$ cat config.mk
export PLATFORM = asap7
export DESIGN_NAME = axilite_noc_request
export DESIGN_NICKNAME = d
export VERILOG_FILES = /design/src/rtl/axilite_noc_request.sv
export SDC_FILE = /design/constraint.sdc
export NUM_CORES = 2
export LEC_CHECK = 0
export ABC_AREA = 1
export BUFFER_PORTS_ARGS = -buffer_cell BUFx3_ASAP7_75t_R
export CORE_MARGIN = 1.5
export CORE_UTILIZATION = 25
export CORNER = WC
export DETAILED_ROUTE_END_ITERATION = 8
export GPL_TIMING_DRIVEN = 0
export PLACE_DENSITY = 0.45
export SLEW_MARGIN = 20
export SYNTH_ARGS = -nofsm -noshare
export SYNTH_HDL_FRONTEND = slang
export SYNTH_SLANG_ARGS = --single-unit
$ cat constraint.sdc
# times in ps, capacitances in fF
create_clock -name clk -period 450 [get_ports clk]
set_clock_uncertainty 20 [all_clocks]
set_input_delay 45 -clock clk [delete_from_list [all_inputs] [get_ports clk]]
set_output_delay 45 -clock clk [all_outputs]
set_load 0.5 [all_outputs]
$ cat src/rtl/axilite_noc_request.sv
// rtl/axilite_noc_request.sv - AXI4-Lite AW/W/AR requests to OpenPiton NoC non-cacheable load/store packets
//
// Holds one read (AR) and one write (AW+W) request, arbitrates between them
// and serialises one request packet at a time onto 64-bit NoC flits.
//
// Ports:
//   clk, rst                       clock, synchronous active-high reset
//   s_axi_awaddr/awvalid/awready   write address channel
//   s_axi_wdata/wstrb/wvalid/wready write data channel (strobes are not forwarded)
//   s_axi_araddr/arvalid/arready   read address channel
//   noc_valid_out/noc_data_out     outgoing flit and its valid
//   noc_ready_in                   downstream router ready

`ifndef NOC_DATA_WIDTH
`define NOC_DATA_WIDTH 64
`endif
`ifndef PHY_ADDR_WIDTH
`define PHY_ADDR_WIDTH 40
`endif
`ifndef MSG_DST_CHIPID
`define MSG_DST_CHIPID 63:50
`define MSG_DST_X 49:42
`define MSG_DST_Y 41:34
`define MSG_DST_FBITS 33:30
`define MSG_LENGTH 29:22
`define MSG_TYPE 21:14
`define MSG_MSHRID 13:6
`endif
`ifndef MSG_ADDR_
`define MSG_ADDR_ 63:16
`define MSG_DATA_SIZE_ 15:13
`endif
`ifndef MSG_SRC_CHIPID_
`define MSG_SRC_CHIPID_ 63:50
`define MSG_SRC_X_ 49:42
`define MSG_SRC_Y_ 41:34
`define MSG_SRC_FBITS_ 33:30
`endif
`ifndef MSG_TYPE_NC_LOAD_REQ
`define MSG_TYPE_NC_LOAD_REQ 8'd14
`define MSG_TYPE_NC_STORE_REQ 8'd15
`endif
`ifndef MSG_DATA_SIZE_64B
`define MSG_DATA_SIZE_64B 3'b111
`endif
`ifndef NOC_FBITS_MEM
`define NOC_FBITS_MEM 4'b0010
`endif
`ifndef NOC_FBITS_L2
`define NOC_FBITS_L2 4'b0000
`endif

module axilite_noc_request #(
    parameter int          AXI_LITE_ADDR_WIDTH = 64,
    parameter int          AXI_LITE_DATA_WIDTH = 512,
    parameter logic [2:0]  DATA_SIZE           = `MSG_DATA_SIZE_64B,
    parameter logic [13:0] DST_CHIPID          = 14'd0,
    parameter logic [7:0]  DST_X               = 8'd0,
    parameter logic [7:0]  DST_Y               = 8'd0,
    parameter logic [3:0]  DST_FBITS           = `NOC_FBITS_MEM,
    parameter logic [13:0] SRC_CHIPID          = 14'd0,
    parameter logic [7:0]  SRC_X               = 8'd0,
    parameter logic [7:0]  SRC_Y               = 8'd0,
    parameter logic [3:0]  SRC_FBITS           = `NOC_FBITS_L2
) (
    input  logic                             clk,
    input  logic                             rst,
    input  logic [AXI_LITE_ADDR_WIDTH-1:0]   s_axi_awaddr,
    input  logic                             s_axi_awvalid,
    output logic                             s_axi_awready,
    input  logic [AXI_LITE_DATA_WIDTH-1:0]   s_axi_wdata,
    input  logic [AXI_LITE_DATA_WIDTH/8-1:0] s_axi_wstrb,
    input  logic                             s_axi_wvalid,
    output logic                             s_axi_wready,
    input  logic [AXI_LITE_ADDR_WIDTH-1:0]   s_axi_araddr,
    input  logic                             s_axi_arvalid,
    output logic                             s_axi_arready,
    output logic                             noc_valid_out,
    output logic [`NOC_DATA_WIDTH-1:0]       noc_data_out,
    input  logic                             noc_ready_in
);

    localparam int NOC_W         = `NOC_DATA_WIDTH;
    localparam int PHY_W         = `PHY_ADDR_WIDTH;
    localparam int ADDR_FIELD_W  = 48;
    localparam int PAYLOAD_FLITS = AXI_LITE_DATA_WIDTH / NOC_W;
    localparam int CNT_W         = (PAYLOAD_FLITS > 1) ? $clog2(PAYLOAD_FLITS) : 1;

    localparam logic [CNT_W-1:0] CNT_LAST  = CNT_W'(PAYLOAD_FLITS - 1);
    localparam logic [7:0]       LEN_LOAD  = 8'd2;
    localparam logic [7:0]       LEN_STORE = 8'(2 + PAYLOAD_FLITS);

    localparam logic GRANT_READ  = 1'b0;
    localparam logic GRANT_WRITE = 1'b1;

    typedef enum logic [2:0] {
        S_IDLE = 3'd0,
        S_HDR0 = 3'd1,
        S_HDR1 = 3'd2,
        S_HDR2 = 3'd3,
        S_DATA = 3'd4
    } state_t;

    state_t                           state_q, state_d;
    logic [CNT_W-1:0]                 cnt_q, cnt_d;
    logic                             is_store_q, is_store_d;
    logic                             last_grant_q, last_grant_d;
    logic                             aw_full_q, aw_full_d;
    logic [PHY_W-1:0]                 aw_addr_q, aw_addr_d;
    logic                             w_full_q, w_full_d;
    logic [AXI_LITE_DATA_WIDTH-1:0]   w_data_q, w_data_d;
    logic [AXI_LITE_DATA_WIDTH/8-1:0] w_strb_q, w_strb_d;
    logic                             ar_full_q, ar_full_d;
    logic [PHY_W-1:0]                 ar_addr_q, ar_addr_d;

    logic             wr_elig, rd_elig;
    logic             grant_any, grant_write;
    logic             flit_hs, last_flit;
    logic [PHY_W-1:0] pkt_addr;
    logic [NOC_W-1:0] hdr0, hdr1, hdr2, payload;
    logic             unused_bits;

    // Upper address bits and the write strobes have no place in the packet.
    assign unused_bits = ^{w_strb_q,
                           s_axi_awaddr[AXI_LITE_ADDR_WIDTH-1:PHY_W],
                           s_axi_araddr[AXI_LITE_ADDR_WIDTH-1:PHY_W]};

    always_ff @(posedge clk) begin
        if (rst) begin
            state_q      <= S_IDLE;
            cnt_q        <= '0;
            is_store_q   <= 1'b0;
            last_grant_q <= GRANT_WRITE;
            aw_full_q    <= 1'b0;
            aw_addr_q    <= '0;
            w_full_q     <= 1'b0;
            w_data_q     <= '0;
            w_strb_q     <= '0;
            ar_full_q    <= 1'b0;
            ar_addr_q    <= '0;
        end else begin
            state_q      <= state_d;
            cnt_q        <= cnt_d;
            is_store_q   <= is_store_d;
            last_grant_q <= last_grant_d;
            aw_full_q    <= aw_full_d;
            aw_addr_q    <= aw_addr_d;
            w_full_q     <= w_full_d;
            w_data_q     <= w_data_d;
            w_strb_q     <= w_strb_d;
            ar_full_q    <= ar_full_d;
            ar_addr_q    <= ar_addr_d;
        end
    end

    // Arbitration: when both requests wait, the side that lost the previous
    // contest wins. Uncontested grants leave the history untouched.
    always_comb begin
        wr_elig     = aw_full_q & w_full_q;
        rd_elig     = ar_full_q;
        grant_any   = (state_q == S_IDLE) & (wr_elig | rd_elig);
        grant_write = wr_elig & (~rd_elig | (last_grant_q == GRANT_READ));
    end

    // Next-state logic
    always_comb begin
        state_d = state_q;
        case (state_q)
            S_IDLE: if (grant_any) state_d = S_HDR0;
            S_HDR0: if (flit_hs) state_d = S_HDR1;
            S_HDR1: if (flit_hs) state_d = S_HDR2;
            S_HDR2: if (flit_hs) state_d = is_store_q ? S_DATA : S_IDLE;
            S_DATA: if (flit_hs && (cnt_q == CNT_LAST)) state_d = S_IDLE;
            default: state_d = S_IDLE;
        endcase
    end

    // Header and payload flit construction
    always_comb begin
        pkt_addr = is_store_q ? aw_addr_q : ar_addr_q;

        hdr0                 = '0;
        hdr0[`MSG_DST_CHIPID] = DST_CHIPID;
        hdr0[`MSG_DST_X]      = DST_X;
        hdr0[`MSG_DST_Y]      = DST_Y;
        hdr0[`MSG_DST_FBITS]  = DST_FBITS;
        hdr0[`MSG_LENGTH]     = is_store_q ? LEN_STORE : LEN_LOAD;
        hdr0[`MSG_TYPE]       = is_store_q ? `MSG_TYPE_NC_STORE_REQ : `MSG_TYPE_NC_LOAD_REQ;
        hdr0[`MSG_MSHRID]     = 8'd0;

        hdr1                 = '0;
        hdr1[`MSG_ADDR_]      = ADDR_FIELD_W'(pkt_addr);
        hdr1[`MSG_DATA_SIZE_] = DATA_SIZE;

        hdr2                  = '0;
        hdr2[`MSG_SRC_CHIPID_] = SRC_CHIPID;
        hdr2[`MSG_SRC_X_]      = SRC_X;
        hdr2[`MSG_SRC_Y_]      = SRC_Y;
        hdr2[`MSG_SRC_FBITS_]  = SRC_FBITS;

        payload = w_data_q[int'(cnt_q)*NOC_W +: NOC_W];
    end

    // Outputs. rst gates valid/data/readies combinationally so the port
    // values are quiet for the whole reset cycle, not only after it.
    always_comb begin
        noc_valid_out = 1'b0;
        noc_data_out  = '0;
        if (!rst) begin
            case (state_q)
                S_HDR0: begin noc_valid_out = 1'b1; noc_data_out = hdr0;    end
                S_HDR1: begin noc_valid_out = 1'b1; noc_data_out = hdr1;    end
                S_HDR2: begin noc_valid_out = 1'b1; noc_data_out = hdr2;    end
                S_DATA: begin noc_valid_out = 1'b1; noc_data_out = payload; end
                default: ;
            endcase
        end
        s_axi_awready = ~aw_full_q & ~rst;
        s_axi_wready  = ~w_full_q & ~rst;
        s_axi_arready = ~ar_full_q & ~rst;
        flit_hs       = noc_valid_out & noc_ready_in;
        last_flit     = flit_hs & (((state_q == S_HDR2) & ~is_store_q) |
                                   ((state_q == S_DATA) & (cnt_q == CNT_LAST)));
    end

    // Buffers, payload counter and grant bookkeeping. A full buffer has its
    // ready low, so release and capture can never coincide on one edge.
    always_comb begin
        aw_full_d    = aw_full_q;
        aw_addr_d    = aw_addr_q;
        w_full_d     = w_full_q;
        w_data_d     = w_data_q;
        w_strb_d     = w_strb_q;
        ar_full_d    = ar_full_q;
        ar_addr_d    = ar_addr_q;
        cnt_d        = cnt_q;
        is_store_d   = is_store_q;
        last_grant_d = last_grant_q;

        if (last_flit) begin
            if (is_store_q) begin
                aw_full_d = 1'b0;
                w_full_d  = 1'b0;
            end else begin
                ar_full_d = 1'b0;
            end
        end
        if (s_axi_awvalid & s_axi_awready) begin
            aw_full_d = 1'b1;
            aw_addr_d = s_axi_awaddr[PHY_W-1:0];
        end
        if (s_axi_wvalid & s_axi_wready) begin
            w_full_d = 1'b1;
            w_data_d = s_axi_wdata;
            w_strb_d = s_axi_wstrb;
        end
        if (s_axi_arvalid & s_axi_arready) begin
            ar_full_d = 1'b1;
            ar_addr_d = s_axi_araddr[PHY_W-1:0];
        end

        if (grant_any) begin
            is_store_d = grant_write;
            if (wr_elig & rd_elig) begin
                last_grant_d = grant_write ? GRANT_WRITE : GRANT_READ;
            end
        end

        if ((state_q == S_DATA) & flit_hs) begin
            cnt_d = (cnt_q == CNT_LAST) ? '0 : cnt_q + 1'b1;
        end else if (state_q != S_DATA) begin
            cnt_d = '0;
        end
    end

endmodule
==> impl_metrics.yaml <==
clock_tree:
  cts_tree: "built"
  root_buffer: "BUFx8"
  cts_buffers: 41
  clock-sinks: 603
  max-clock-path-buffers: 3
  clk_pin_slew_ps: 23
  insertion_delay_ps: 144
  h-tree-depth: 2
global_route:
  grt_pass1_vias: 36632
  grt_usage: 0.112
  grt_pass1_wl_um: 26100
  overflow: 0
  grt_max_degree: 21
detailed_routing:
  drtIter0Drc: 672
  wirelength_um: 20700
  top_layer: "M7"
  drtAntennaViolNets: 0
  route.m3.wl_um: 9910
  wire_per_inst_um: 2.94
  drtPass1Iterations: 4
  vias_per_cell: 6.65
  m2_length_um: 8400
  dr_wl_m4_um: 1550
  drc_errors: 0
  vias: 46803
hold_path:
  hp-class: "in -> reg"
placed_design:
  dp.final_hpwl_um: 15300
  portBuffers: 665
  place_congestion: 0.593
die:
  die_x_um: 44.6
  num_rows: 153
  die-area_um2: 1990
  initial_core_util: 0.252
  die_h_um: 44.6
  core_um2: 1720
  io_pins: 778
worst_setup_path:
  rrSetupSlack_ps: 5
  end_kind: "output pin"
  crit_fanout: 7
  cp.arrival_ps: 587
  worstSetupPathType: "reg -> out"
  cp.required_ps: 385
  start_kind: "flip-flop"
status:
  failed_checks: "hold timing, setup timing"
  status: "finished, violations left"
sta:
  holdWs_ps: -33.5
  rsz0062_at_grt: "yes"
  relSlewSlack: 0.531
  setup_ws_ps: -202
  finalSetupViolations: 65
  post-route-period-util: 1.45
  max_clock_freq_ghz: 1.53
  hold_violations: 129
  worstMarginPinSlew_ps: 150
  finalMaxSlewViolations: 0
  period_minus_slack_ps: 652
run:
  cap_violations: 0
power_and_ir_drop:
  power_w: 0.00341
  pwr-share-seq: 0.419
  ir_worst_vdd_mv: 3.51
  comb_power_share: 0.255
  leakagePower_nw: 9490
  power.density_nw_per_um2: 4940
  p_clk_frac: 0.326
  netSwitchingFraction: 0.274
  internal-power_w: 0.00246
  switchingPower_w: 0.000933
finish:
  final_cell_mix: "2329 x BUFx2, 766 x AO21x1, 711 x BUFx3"
  syn_to_final_growth_pct: 59.3
  final_nets: 7330
  layout-drive-gt1-share: 0.514
  antennaDiodeCount: 0
  fillers: 8609
  final_common_cell: "BUFx2"
logic_synthesis:
  syn_inst: 3719
  synth_seq_cells: 603
  synth_area_um2: 433
  syn_area_per_cell_um2: 0.117
  yosys.cell_types.count: 29
  yosysWarnings: 1
  synth_nets: 4429
  ys_seq_area_frac: 0.406
[cells by family after synthesis]
logic type | share of synthesized area
xor+xnor | 0.000370
compound gates | 0.272
flops | 0.406
buf+inv | 0.123
simple gates | 0.199
[sequential cells by signal, summed over array words and instances (netlist names)]
name,cells
w_data_q,512
ar_addr_q,40
aw_addr_q,40
cnt_q,3
state_q,3
ar_full_q,1
aw_full_q,1
is_store_q,1
last_grant_q,1
w_full_q,1
[path summary, 6_finish.rpt]
check / startpoint / to / depth (start not counted)
setup / recovery: cnt_q[0] / noc_data_out[44] / 10
hold reg to reg: state_q[0] / state_q[0] / 2
setup reg to reg: state_q[0] / cnt_q[1] / 7
hold / removal: s_axi_wdata[379] / w_data_q[379] / 4
[synth_stat cells]
master / instances / area share
AND3x1: 598 / 0.12
AO21x1: 766 / 0.15
NAND3x1: 5 / 0.0019
BUFx4f: 39 / 0.010
INVx1: 607 / 0.061
BUFx2: 228 / 0.038
BUFx4: 3 / 0.00071
BUFx5: 4 / 0.0011
NOR3x1: 1 / 0.00037
NAND2x2: 2 / 0.00067
INVx2: 3 / 0.00040
NOR2x1: 72 / 0.015
OAI22x1: 1 / 0.00034
BUFx12f: 4 / 0.0024
AOI22x1: 1 / 0.00034
AND2x2: 13 / 0.0026
BUFx6f: 4 / 0.0013
INVx6: 1 / 0.00027
NAND2x1: 260 / 0.052
AND4x1: 21 / 0.0049
AO221x1: 21 / 0.0071
OR3x1: 2 / 0.00040
OA21x2: 133 / 0.031
BUFx3: 32 / 0.0065
AOI21x1: 136 / 0.037
OAI21x1: 156 / 0.042
DFFHQNx1: 603 / 0.41
INVx3: 2 / 0.00034
XOR2x2: 1 / 0.00037
[repair_timing]
action                                 4_1_cts  5_1_grt
pin swaps                                   85       43
hold buffers                               976     1173
resized for setup                          230       34
setup endpoints to repair                  172      244
endpoints found under the hold margin      601      601
setup buffers                               24       12
gates cloned                                 6        2
[metrics by stage]
stage                     worst slack, ps  instance area (µm²)  std cells  setup TNS, ps   util
after floorplan                      43.7                  433       3719              0      -
after global placement               -125                  503       4767         -11338  0.293
after detailed placement             -123                  503       4767         -10401  0.293
after CTS                            -201                  602       5847         -11985  0.350
after global routing                 -229                  690       7034         -13688  0.402
final                                -202                  690       7034         -11655  0.402
[layout make-up]
class	count	area, µm²	area share
tap	383	11.2	0.0162
clock inverter	12	2.35	0.00340
timing repair buffer	2858	220	0.319
buffer	314	32.6	0.0473
clock buffer	62	16.0	0.0232
multi-input combinational	2189	205	0.297
inverter	613	27.1	0.0393
sequential	603	176	0.255
[layer usage]
metal,vias to the layer above,track usage
M1,17967,-
M2,25508,0.267
M3,2767,0.226
M4,549,0.0248
M5,6,0.0245
M6,6,0
M7,-,0
[critical path, cell delays in order (launching register included)]
cell,delay (ps)
DFFHQNx1,93
BUFx6f,41
INVx8,19
BUFx12f,31
BUFx12f,39
NAND2x2,12
AO21x1,39
AOI21x1,52
OAI21x1,26
AOI21x1,27
BUFx3,34
[power by group through the flow]
stage                     Clock [W]  Sequential [W]  Combinational (W)
after global placement            0         0.00147           0.000587
after global routing        0.00116         0.00143           0.000905
after CTS                   0.00112         0.00143           0.000723
after detailed placement          0         0.00147           0.000588
final                       0.00111         0.00143           0.000868
after floorplan                   0         0.00147           0.000389
Note: power is estimated with default switching activity, not from simulation.
